[config.mk]
export PLATFORM = ihp-sg13g2
export DESIGN_NAME = ahb_gpio_slave
export DESIGN_NICKNAME = d
export VERILOG_FILES = /design/src/rtl/ahb_pkg.sv /design/src/rtl/gpio_sync_edge.sv /design/src/rtl/ahb_gpio_slave.sv
export SDC_FILE = /design/constraint.sdc
export NUM_CORES = 1
export LEC_CHECK = 0
export BUFFER_PORTS_ARGS = -buffer_cell sg13g2_buf_2
export CORE_MARGIN = 20
export CORE_UTILIZATION = 51
export CTS_BUF_LIST = sg13g2_buf_16
export CTS_CLUSTER_DIAMETER = 80
export CTS_CLUSTER_SIZE = 8
export DETAILED_ROUTE_END_ITERATION = 16
export PLACE_DENSITY = 0.81
export SYNTH_ARGS = -nofsm -noshare
export SYNTH_HDL_FRONTEND = slang
export SYNTH_SLANG_ARGS = --single-unit
[constraint.sdc]
create_clock -name HCLK -period 1.1 [get_ports HCLK]
set_input_delay 0.22 -clock HCLK [delete_from_list [all_inputs] [get_ports HCLK]]
set_output_delay 0.22 -clock HCLK [all_outputs]
set_load 0.005 [all_outputs]
[src/rtl/ahb_pkg.sv]
// ahb_pkg: AHB encodings, GPIO register offsets and slave FSM states
package ahb_pkg;
  localparam logic [1:0] HTRANS_IDLE = 2'b00;
  localparam logic [1:0] HTRANS_BUSY = 2'b01;
  localparam logic [1:0] HTRANS_NONSEQ = 2'b10;
  localparam logic [1:0] HTRANS_SEQ = 2'b11;
  localparam logic [1:0] HRESP_OKAY = 2'b00;
  localparam logic [1:0] HRESP_ERROR = 2'b01;
  localparam logic [1:0] HRESP_RETRY = 2'b10;
  localparam logic [1:0] HRESP_SPLIT = 2'b11;
  localparam logic [2:0] HSIZE_WORD = 3'b010;
  localparam logic [2:0] REG_DATA_OUT = 3'd0;
  localparam logic [2:0] REG_DIR = 3'd1;
  localparam logic [2:0] REG_DATA_IN = 3'd2;
  localparam logic [2:0] REG_INT_EN = 3'd3;
  localparam logic [2:0] REG_INT_STAT = 3'd4;
  typedef enum logic [1:0] {ST_IDLE, ST_RWAIT, ST_ERR1, ST_ERR2} state_t;
endpackage

[src/rtl/gpio_sync_edge.sv]
// gpio_sync_edge: two-flop input synchroniser with rising-edge pulse
module gpio_sync_edge #(
  parameter int W = 32
) (
  input  logic         clk,
  input  logic         rst,
  input  logic [W-1:0] d,
  output logic [W-1:0] sync_q,
  output logic [W-1:0] rise_pulse
);
  logic [W-1:0] s1, prev;
  always_ff @(posedge clk)
    if (rst) {s1, sync_q, prev} <= '0;
    else {s1, sync_q, prev} <= {d, s1, sync_q};
  assign rise_pulse = sync_q & ~prev;
endmodule

[src/rtl/ahb_gpio_slave.sv]
// ahb_gpio_slave: AHB slave with GPIO register file, read wait states and edge interrupts
module ahb_gpio_slave
  import ahb_pkg::*;
#(
  parameter int GPIO_W = 32,
  parameter int READ_WAIT = 1
) (
  input  logic              HCLK,
  input  logic              HRESET,
  input  logic              HSEL,
  input  logic [31:0]       HADDR,
  input  logic [1:0]        HTRANS,
  input  logic              HWRITE,
  input  logic [2:0]        HSIZE,
  input  logic [31:0]       HWDATA,
  input  logic              HREADY_IN,
  output logic              HREADYOUT,
  output logic [1:0]        HRESP,
  output logic [31:0]       HRDATA,
  output logic [3:0]        HSPLITx,
  input  logic [GPIO_W-1:0] gpio_in,
  output logic [GPIO_W-1:0] gpio_out,
  output logic [GPIO_W-1:0] gpio_oe,
  output logic              irq
);
  localparam logic [1:0] LAST = 2'(READ_WAIT == 0 ? 0 : READ_WAIT - 1);
  state_t state, nxt;
  logic [1:0] cnt;
  logic d_act, d_write;
  logic [2:0] d_off;
  logic [GPIO_W-1:0] int_en, int_stat, sync_q, rise, w1c;
  logic acc, err, we, rd_done;
  logic [31:0] rmux;
  logic unused_ok;
  gpio_sync_edge #(.W(GPIO_W)) u_sync (
    .clk(HCLK), .rst(HRESET), .d(gpio_in), .sync_q(sync_q), .rise_pulse(rise)
  );
  assign acc = HSEL & HREADY_IN & HTRANS[1];
  assign err = HADDR[4:2] > REG_INT_STAT || HADDR[1:0] != 2'b00 || HSIZE != HSIZE_WORD ||
               (HWRITE && HADDR[4:2] == REG_DATA_IN);
  assign we = d_act & d_write;
  assign rd_done = d_act & ~d_write & (state == ST_IDLE);
  assign w1c = we && d_off == REG_INT_STAT ? HWDATA[GPIO_W-1:0] : '0;
  assign HSPLITx = '0;
  assign unused_ok = ^{HADDR[31:5], HTRANS[0], HWDATA};
  always_ff @(posedge HCLK)
    if (HRESET) begin
      state <= ST_IDLE;
      cnt <= '0;
    end else begin
      state <= nxt;
      cnt <= state == ST_RWAIT ? cnt + 2'd1 : '0;
    end
  always_comb begin
    nxt = state;
    HREADYOUT = 1'b1;
    HRESP = HRESP_OKAY;
    case (state)
      ST_IDLE, ST_ERR2: nxt = acc && err ? ST_ERR1 :
                              acc && !HWRITE && READ_WAIT != 0 ? ST_RWAIT : ST_IDLE;
      ST_RWAIT: nxt = cnt == LAST ? ST_IDLE : ST_RWAIT;
      ST_ERR1: nxt = ST_ERR2;
      default: nxt = ST_IDLE;
    endcase
    HREADYOUT = state != ST_RWAIT && state != ST_ERR1;
    HRESP = state == ST_ERR1 || state == ST_ERR2 ? HRESP_ERROR : HRESP_OKAY;
  end
  // Erroneous transfers never open a data phase, so they cannot touch a register.
  always_ff @(posedge HCLK)
    if (HRESET) begin
      d_act <= 1'b0;
      d_write <= 1'b0;
      d_off <= '0;
      gpio_out <= '0;
      gpio_oe <= '0;
      int_en <= '0;
      int_stat <= '0;
      irq <= 1'b0;
    end else begin
      if (HREADY_IN) begin
        d_act <= acc & ~err;
        d_write <= HWRITE;
        d_off <= HADDR[4:2];
      end
      if (we && d_off == REG_DATA_OUT) gpio_out <= HWDATA[GPIO_W-1:0];
      if (we && d_off == REG_DIR) gpio_oe <= HWDATA[GPIO_W-1:0];
      if (we && d_off == REG_INT_EN) int_en <= HWDATA[GPIO_W-1:0];
      int_stat <= (int_stat & ~w1c) | rise;
      irq <= |(int_stat & int_en);
    end
  assign rmux = d_off == REG_DATA_OUT ? 32'(gpio_out) :
                d_off == REG_DIR ? 32'(gpio_oe) :
                d_off == REG_DATA_IN ? 32'(sync_q) :
                d_off == REG_INT_EN ? 32'(int_en) :
                d_off == REG_INT_STAT ? 32'(int_stat) : '0;
  assign HRDATA = rd_done ? rmux : '0;
endmodule

==> impl_metrics.json, run 1 <==
{
  "status": "complete, but fails checks",
  "violations": "setup timing",
  "first_iter_violations": 647,
  "synth_cell_types": 33,
  "antennaDiodeCount": 0,
  "die_area_mm2": 0.0565,
  "grt_overflow": 0,
  "nFillCells": 1625,
  "max_stage_delay_ns": 0.28,
  "die_h_um": 238,
  "clock-root-buffer": "buf_16",
  "ant_nets": 0,
  "cts_tree": "built",
  "grt_setup_unrepaired": "yes",
  "synth_area_leaders": "dfrbpq_1 (58%), nand2_1 (4.9%), a21oi_2 (4.8%), nor2b_1 (4.6%), a21oi_1 (4.0%)",
  "p_total_mw": 21.0,
  "syn-cell-area_mm2": 0.0199,
  "worst_hold_path_type": "in -> reg",
  "metal2_length_um": 26500,
  "cp.required_ns": 0.88,
  "grt_pass1_wl_um": 70600,
  "tapCellCount": 0,
  "seq_area_frac_synth_pct": 57.6,
  "cp_common_cell": "buf_2",
  "wl_um": 49100,
  "hold_depth": 2,
  "first_pass_iters": 5,
  "crit_arrival_ns": 1.30,
  "finalHoldViolCount": 0,
  "hpwl_um": 35700,
  "holdPathEnd": "u_sync.s1[20]",
  "drc": 0,
  "crit_type": "reg -> out",
  "syn2layout_area_growth_pct": 38.3,
  "dr_wl_metal3_um": 19600,
  "num-nets-final": 1730,
  "peakVddDrop_uv": 27100,
  "routed_via_density": 5.64,
  "layout_common_cells": "tiehi (234), dfrbpq_1 (230), buf_2 (204)",
  "fin_hold_ws_ns": 0.114,
  "reg2reg_from": "d_off[1]",
  "p_leak_nw": 889,
  "worst_slew_pin_slew_ns": 0.236,
  "power_density_mw_per_mm2": 764,
  "cts.path.max_buffers": 3,
  "die_w_um": 238,
  "fmax_mhz": 657,
  "track_usage_pct": 10.8,
  "cp_max_fo": 8,
  "synth_top_area_share_pct": 57.6,
  "drv_cap": 0,
  "clock_latency_ns": 0.25,
  "layout-drive-gt1-share_pct": 31.8,
  "synth_cells": 1056,
  "min_from": "gpio_in[20]",
  "reg2reg_depth": 9,
  "htree_levels": 3,
  "first_global_vias": 9251,
  "skew_ns": 0.00611,
  "rr_endpoint": "gpio_out[14]",
  "worstSetupEndpointType": "output pin",
  "syn_avg_cell_area_um2": 18.9,
  "portBuffers": 176,
  "final_max_slew_viol_count": 0,
  "clock-sinks": 234,
  "wl_per_cell_um": 30.2,
  "yosysTopAreaCell": "dfrbpq_1",
  "fin_crit_sh_pct": 138,
  "numCtsBuffers": 39,
  "yosysWarnings": 1,
  "start_kind": "flip-flop",
  "r2r_setup_slack_ns": -0.18,
  "ys_ff_latch": 234,
  "drv_fanout": 0,
  "finalSetupViolations": 147,
  "finalCriticalPeriod_ns": 1.52,
  "num_vias": 9157,
  "antenna_found_initial": 0,
  "io_pins": 210,
  "setup_ws_ns": -0.422,
  "slew_headroom_pct": 90.6,
  "clk_pin_slew_ns": 0.02,
  "cp_cell_sequence": "buf_2 -> buf_8 -> mux2_1 -> a22oi_1 -> or2_1 -> a21oi_2 -> buf_2",
  "yosys_most_used_dff": "dfrbpq_1",
  "grt_max_degree": 9,
  "rows": 51,
  "final_util_pct": 72.4,
  "place_ws_ns": -0.228,
  "wl_metal4_um": 2960,
  "layout_commonest_cell": "tiehi",
  "tns_ns": -22.66,
  "core_area_mm2": 0.0380,
  "gp_congestion": 0.566,
  "hold_buffers": 0,
  "critPathSlowestCell": "dfrbpq_2",
  "floorplan.initialDensity_pct": 52.4
}
power breakdown:
group,internal [mW],switching (mW)
clock network,5.55,2.66
logic,0.469,0.500
registers,11.8,0.0914
total,17.8,3.25
area by class of cell:
type,instances,area (um2),share of cell area [%]
repair buffers,375,4820,17.5
flip-flops and latches,234,11500,41.7
inverters,38,209,0.758
multi-input cells,697,7400,26.9
tie cells,239,1730,6.30
clock buffers,42,1910,6.92
synth_stat cells, types with 2 or more instances:
cell	n
dfrbpq_1	234
nand2_1	134
nor2b_1	101
a21oi_1	88
a22oi_1	69
a21oi_2	66
nand2_2	66
buf_1	41
inv_1	38
nand2b_1	38
o21ai_1	35
mux2_1	24
or2_1	23
buf_2	17
buf_4	15
nor2_1	14
buf_8	10
mux4_1	10
nand3_1	5
nand4_1	5
and2_1	4
nor3_1	4
buf_16	2
nor3_2	2
nor4_1	2
xnor2_1	2
per-stage QoR:
step           instance area (um2)  cells
6_report                     27500   1625
5_1_grt                      27500   1625
4_1_cts                      27100   1606
3_5_place_dp                 24500   1543
3_3_place_gp                 24500   1542
2_1_floorplan                21600   1293
worst max-delay path, delay by kind of cell (launching register included):
| kind | cells | cell delay (ns) |
|---|---|---|
| AOI/OAI and AO/OA | 2 | 0.19 |
| buffers and inverters | 3 | 0.31 |
| DFF | 1 | 0.28 |
| muxes | 1 | 0.17 |
| and+or+nand+nor | 1 | 0.11 |
how the worst max path moves through the flow:
| stage | start | to | slack (ns) |
|---|---|---|---|
| finish | d_off[1] | HRDATA[31] | -0.42 |
| floorplan | d_off[1] | HRDATA[11] | 0.01 |
| global route | d_off[1] | HRDATA[31] | -0.49 |
| CTS | d_off[1] | HRDATA[0] | -0.39 |
| global placement | d_off[1] | HRDATA[31] | -0.20 |
| detailed placement | d_off[1] | HRDATA[28] | -0.23 |
state kept, by name, indices dropped and copies added (netlist names):
signal / count
d_off: 3
int_stat: 32
cnt: 2
irq: 1
int_en: 32
u_sync.s1: 32
u_sync.prev: 32
gpio_oe: 32
u_sync.sync_q: 32
gpio_out: 32
d_act: 1
state: 2
d_write: 1
cell families (layout without fill, tap and decap cells):
group                     Yosys count  count (layout)  share of synthesized area (%)
AOI/OAI and AO/OA                 258             258                           14.2
xor gates and xnor gates            2               2                          0.146
buffers and inverters             123             455                           6.04
DFF                               234             234                           57.6
muxes                              34              34                           4.10
other                               2             239                         0.0729
and+or+nand+nor                   403             403                           17.9
timing repair:
action | 4_1_cts | 5_1_grt
setup buffers | 23 | 21
endpoints found under the hold margin | 0 | 0
pin swaps | 51 | 38
resized for setup | 83 | 28
setup endpoints to repair | 155 | 157
per-layer routing:
metal   global-route usage, %  share of wire (%)  vias up
Metal1                      -                  -     4641
Metal4                  0.558                6.0        0
Metal3                   15.5                 40      343
Metal2                   28.8                 54     4173
Metal5                      0                  0        -
Note: power is estimated with default switching activity, not from simulation.
==> inputs of run 2 (changes only) <==
==> constraint.sdc (replaced) <==
create_clock -name HCLK -period 1.3 [get_ports HCLK]
set_input_delay 0.26 -clock HCLK [delete_from_list [all_inputs] [get_ports HCLK]]
set_output_delay 0.26 -clock HCLK [all_outputs]
set_load 0.005 [all_outputs]
==> run 2 against run 1 <==
The run still ends with setup timing unresolved. Hold slack better by 0.043 ns. Register-to-register slack better by 0.24 ns. Count of clock-buffer cells in the layout down 1. Via count down 4.1%. Setup slack better by 0.19 ns. Sequential power down 16%. Combinational power down 22%. Critical path type unchanged. Largest cell class unchanged.
==> impl_metrics.json, run 2 (synthesis results as in run 1) <==
{
  "cts_tree": "built",
  "fin_area_mm2": 0.0263,
  "die_w_um": 238,
  "crit_type": "reg -> out",
  "grt_overflow": 0,
  "cp_max_fo": 6,
  "routed_via_density": 5.52,
  "final_max_slew_viol_count": 0,
  "ant_nets": 0,
  "track_usage_pct": 10.3,
  "power_density_mw_per_mm2": 669,
  "finalCriticalPeriod_ns": 1.53,
  "num_vias": 8782,
  "hpwl_um": 35100,
  "worstSetupEndpointType": "output pin",
  "p_int_mw": 14.9,
  "finalSetupViolations": 32,
  "r2r_setup_slack_ns": 0.06,
  "combPwrFrac_pct": 4.3,
  "first_pass_iters": 4,
  "htree_levels": 3,
  "fin_hold_ws_ns": 0.157,
  "slew_headroom_pct": 92.1,
  "wl_metal4_um": 1600,
  "swShare_pct": 15.1,
  "peakVddDrop_uv": 30500,
  "clock-root-buffer": "buf_16",
  "wl_um": 45300,
  "clock-sinks": 234,
  "start_kind": "flip-flop",
  "clkPwrFrac_pct": 38.6,
  "worst_slew_pin_slew_ns": 0.198,
  "fin_crit_sh_pct": 118,
  "grt_pass1_wl_um": 67200,
  "setup_ws_ns": -0.234,
  "grt_setup_unrepaired": "yes",
  "crit_arrival_ns": 1.27,
  "violations": "setup timing",
  "drc": 0,
  "core_area_mm2": 0.0380,
  "antenna_found_initial": 0,
  "switchingPower_mw": 2.66,
  "portBuffers": 176,
  "dr_wl_metal3_um": 19200,
  "die_area_mm2": 0.0565,
  "tapCellCount": 0,
  "placed_area_mm2": 0.0238,
  "layout_commonest_cell": "tiehi",
  "clock_latency_ns": 0.25,
  "first_global_vias": 8944,
  "floorplan.initialDensity_pct": 52.4,
  "fmax_mhz": 652,
  "rows": 51,
  "num-nets-final": 1694,
  "clk_pin_slew_ns": 0.02,
  "grt_max_degree": 9,
  "fin_cells": 1591,
  "worst_hold_path_type": "in -> reg",
  "finalHoldViolCount": 0,
  "drv_fanout": 0,
  "layout-drive-gt1-share_pct": 29.5,
  "metal2_length_um": 24500,
  "cts.path.max_buffers": 3,
  "io_pins": 210,
  "p_leak_nw": 927,
  "numCtsBuffers": 39,
  "syn2layout_area_growth_pct": 32.1,
  "seqPwrFrac_pct": 57.1,
  "antennaDiodeCount": 0,
  "cp.required_ns": 1.04,
  "place_ws_ns": -0.0542,
  "drv_cap": 0,
  "die_h_um": 238,
  "first_iter_violations": 421,
  "status": "complete, but fails checks",
  "dp.cells": 1533,
  "wl_per_cell_um": 28.5,
  "gp_congestion": 0.560,
  "skew_ns": 0.00393,
  "layout_common_cells": "tiehi (234), dfrbpq_1 (231), buf_2 (209)"
}
-- run 2: changes by cell type in the layout (fill, tap and decap cells not counted), moves of 2 or more --
cell / before / now
buf_16: 58 / 47
buf_4: 19 / 22
nand2_1: 132 / 134
buf_2: 204 / 209
buf_8: 60 / 27
nand2_2: 68 / 66
a21oi_1: 66 / 74
a21oi_2: 88 / 80
-- run 2: path summary, 6_finish.rpt --
check / start / endpoint / depth (start not counted)
setup / recovery: d_off[1] / HRDATA[30] / 7
hold / removal: gpio_in[1] / u_sync.s1[1] / 2
setup reg to reg: d_off[1] / gpio_oe[8] / 9
hold reg to reg: u_sync.s1[10] / u_sync.sync_q[10] / 1
-- run 2: routing by layer --
layer	GRT usage, %	part of all wire, %
Metal2	26.5	54
Metal3	15.7	42
Metal4	0.229	3.5
Metal5	0	0
-- run 2: metrics by stage --
step                      total power [mW]  TNS (ns)  util (%)
after floorplan                       10.5         0         -
after global placement                10.8    -0.405      62.7
after detailed placement              10.8    -0.713      62.7
after CTS                             17.6     -6.69      68.2
after global routing                  18.0     -8.82      69.2
final                                 17.6     -5.76      69.2
-- run 2: layout make-up --
class                   count  area, um2
inverters                  38        210
clock buffers              41       1860
clock inverters             3       21.8
tie cells                 239       1730
repair buffers            339       3670
fillers                  1723      11700
flip-flops and latches    234      11500
multi-input cells         697       7340
-- run 2: critical path: stages (launching register included) --
cell and delay, ns:
dfrbpq_2 0.22, buf_8 0.11, buf_16 0.08, mux2_1 0.13, a22oi_1 0.07, o21ai_1 0.18
nor2b_2 0.16, buf_2 0.08
-- run 2: power by group through the flow --
stage | clock network [mW] | logic [mW] | registers (mW)
finish | 6.79 | 0.761 | 10.0
global route | 7.09 | 0.828 | 10.0
CTS | 6.83 | 0.703 | 10.0
detailed placement | 0 | 0.672 | 10.1
global placement | 0 | 0.658 | 10.1
floorplan | 0 | 0.409 | 10.1
-- run 2: what timing repair did --
action	in CTS	in global routing
endpoints found under the setup margin	44	58
hold buffers	0	0
setup buffers	6	9
gates resized for setup	32	40
pin swaps	11	35
cloned	0	0
==> inputs of run 3 (changes only) <==
--- a/config.mk
+++ b/config.mk
@@ -6,13 +6,15 @@
 export NUM_CORES = 1
 export LEC_CHECK = 0
 export BUFFER_PORTS_ARGS = -buffer_cell sg13g2_buf_2
+export CAP_MARGIN = 20
 export CORE_MARGIN = 20
-export CORE_UTILIZATION = 51
+export CORE_UTILIZATION = 40
 export CTS_BUF_LIST = sg13g2_buf_16
 export CTS_CLUSTER_DIAMETER = 80
 export CTS_CLUSTER_SIZE = 8
 export DETAILED_ROUTE_END_ITERATION = 16
-export PLACE_DENSITY = 0.81
+export GPL_TIMING_DRIVEN = 0
+export PLACE_DENSITY = 0.66
 export SYNTH_ARGS = -nofsm -noshare
 export SYNTH_HDL_FRONTEND = slang
 export SYNTH_SLANG_ARGS = --single-unit
==> run 3 against run 2 <==
First-iteration DRC count up 49%. Maximum frequency down 5.1%. Die area up 23%. Combinational power up 16%. Register-to-register slack worse by 0.10 ns. The flow still finishes with violations (setup timing). Non-clock buffer count up 43. Critical endpoint is now HRDATA[31]. Sequential power about the same. Final area up 5.3%.
==> impl_metrics.json, run 3 (synthesis results as in run 1) <==
{
  "layout_common_cells": "tiehi (234), dfrbpq_1 (232), buf_2 (219)",
  "die_h_um": 263,
  "clock-root-buffer": "buf_16",
  "portBuffers": 175,
  "final_max_slew_viol_count": 0,
  "power_density_mw_per_mm2": 645,
  "clock_latency_ns": 0.26,
  "first_iter_violations": 627,
  "first_pass_iters": 5,
  "min_from": "gpio_in[4]",
  "grt_max_degree": 9,
  "wl_um": 58000,
  "first_global_vias": 9419,
  "final_util_pct": 56.7,
  "io_pins": 210,
  "tns_ns": -9.43,
  "grt_overflow": 0,
  "fin_crit_sh_pct": 124,
  "grt_setup_unrepaired": "yes",
  "slew_headroom_pct": 86.0,
  "clock-sinks": 234,
  "skew_ns": 0.00754,
  "metal2_length_um": 28100,
  "setup_ws_ns": -0.317,
  "cp_max_fo": 8,
  "antennaDiodeCount": 0,
  "dr_wl_metal3_um": 26600,
  "top_layer": "Metal5",
  "startpoint": "d_off[1]",
  "start_kind": "flip-flop",
  "violations": "setup timing",
  "finalSetupViolations": 85,
  "finalHoldViolCount": 0,
  "peakVddDrop_uv": 10500,
  "grt_pass1_wl_um": 80500,
  "worst_slew_pin_slew_ns": 0.351,
  "gp_congestion": 0.549,
  "status": "complete, but fails checks",
  "rows": 58,
  "routed_via_density": 5.74,
  "num-nets-final": 1737,
  "track_usage_pct": 10.7,
  "antenna_found_initial": 0,
  "syn2layout_area_growth_pct": 39.1,
  "cts.path.max_buffers": 3,
  "die_area_mm2": 0.0692,
  "numCtsBuffers": 39,
  "wl_per_cell_um": 35.5,
  "num_vias": 9365,
  "crit_type": "reg -> out",
  "cts_tree": "built",
  "drc": 0,
  "p_leak_nw": 1540,
  "finalCriticalPeriod_ns": 1.62,
  "clk_pin_slew_ns": 0.02,
  "floorplan.initialDensity_pct": 40.8,
  "ant_nets": 0,
  "cp.required_ns": 1.04,
  "place_ws_ns": -0.879,
  "core_area_mm2": 0.0488,
  "worstSetupEndpointType": "output pin",
  "wl_metal4_um": 3070,
  "fin_hold_ws_ns": 0.153,
  "die_w_um": 263,
  "worst_hold_path_type": "in -> reg",
  "tapCellCount": 0,
  "reg2reg_from": "d_off[0]",
  "htree_levels": 3,
  "hpwl_um": 44600,
  "hold_buffers": 0,
  "layout_commonest_cell": "tiehi",
  "drv_fanout": 0,
  "layout-drive-gt1-share_pct": 33.0,
  "drv_cap": 0,
  "crit_arrival_ns": 1.36,
  "fmax_mhz": 619
}
[run 3: changes by cell type in the layout (fill, tap and decap cells not counted), moves of 2 or more]
cell,previous run,this run
buf_8,27,52
buf_16,47,62
buf_1,75,64
buf_2,209,219
a21oi_1,74,67
a21oi_2,80,87
nor2_1,9,2
nor2_2,5,12
buf_4,22,27
nand2_1,134,132
nand2_2,66,68
nor2b_1,100,98
nor2b_2,1,3
[run 3: per-stage QoR]
step	total power [mW]	cells	instance area (um2)
global route	18.2	1632	27700
floorplan	10.5	1293	21600
CTS	17.8	1615	27100
global placement	10.8	1468	23200
finish	17.9	1632	27700
detailed placement	10.8	1538	23700
[run 3: power by group]
group	total, mW	internal, mW	switching [mW]
combinational	0.885	0.401	0.484
clock	6.96	4.70	2.26
sequential	10.0	9.96	0.0772
total	17.9	15.1	2.82
[run 3: layout make-up]
cell class,instances,area (um2)
Clock buffer,42,1910
Sequential cell,234,11500
Timing Repair Buffer,303,3790
Buffer,79,1190
Fill cell,2529,21100
Inverter,38,209
Tie cell,239,1730
Multi-Input combinational cell,697,7420
[run 3: worst max-delay path: stages (launching register included)]
cell and delay, ns:
dfrbpq_1 0.18, buf_8 0.09, buf_2 0.10, and2_2 0.14
buf_8 0.10, buf_16 0.08, a22oi_1 0.06, or2_1 0.12
a21oi_2 0.12, buf_2 0.11
[run 3: path summary, 6_finish.rpt]
check,endpoint,depth (start not counted),slack (ns)
max,HRDATA[31],9,-0.32
min,u_sync.s1[4],2,0.15
max reg2reg,int_en[5],12,-0.04
min reg2reg,u_sync.sync_q[15],1,0.25
[run 3: layer usage]
layer   vias up  global-route usage (%)
Metal5        -                  0.0747
Metal3      423                    17.8
Metal2     4260                    25.4
Metal4       28                   0.515
Metal1     4654                       -
[run 3: repair_timing]
action,CTS,global route
setup endpoints to repair,206,205
gates resized for setup,197,65
setup buffers,38,24
pin swaps,37,31
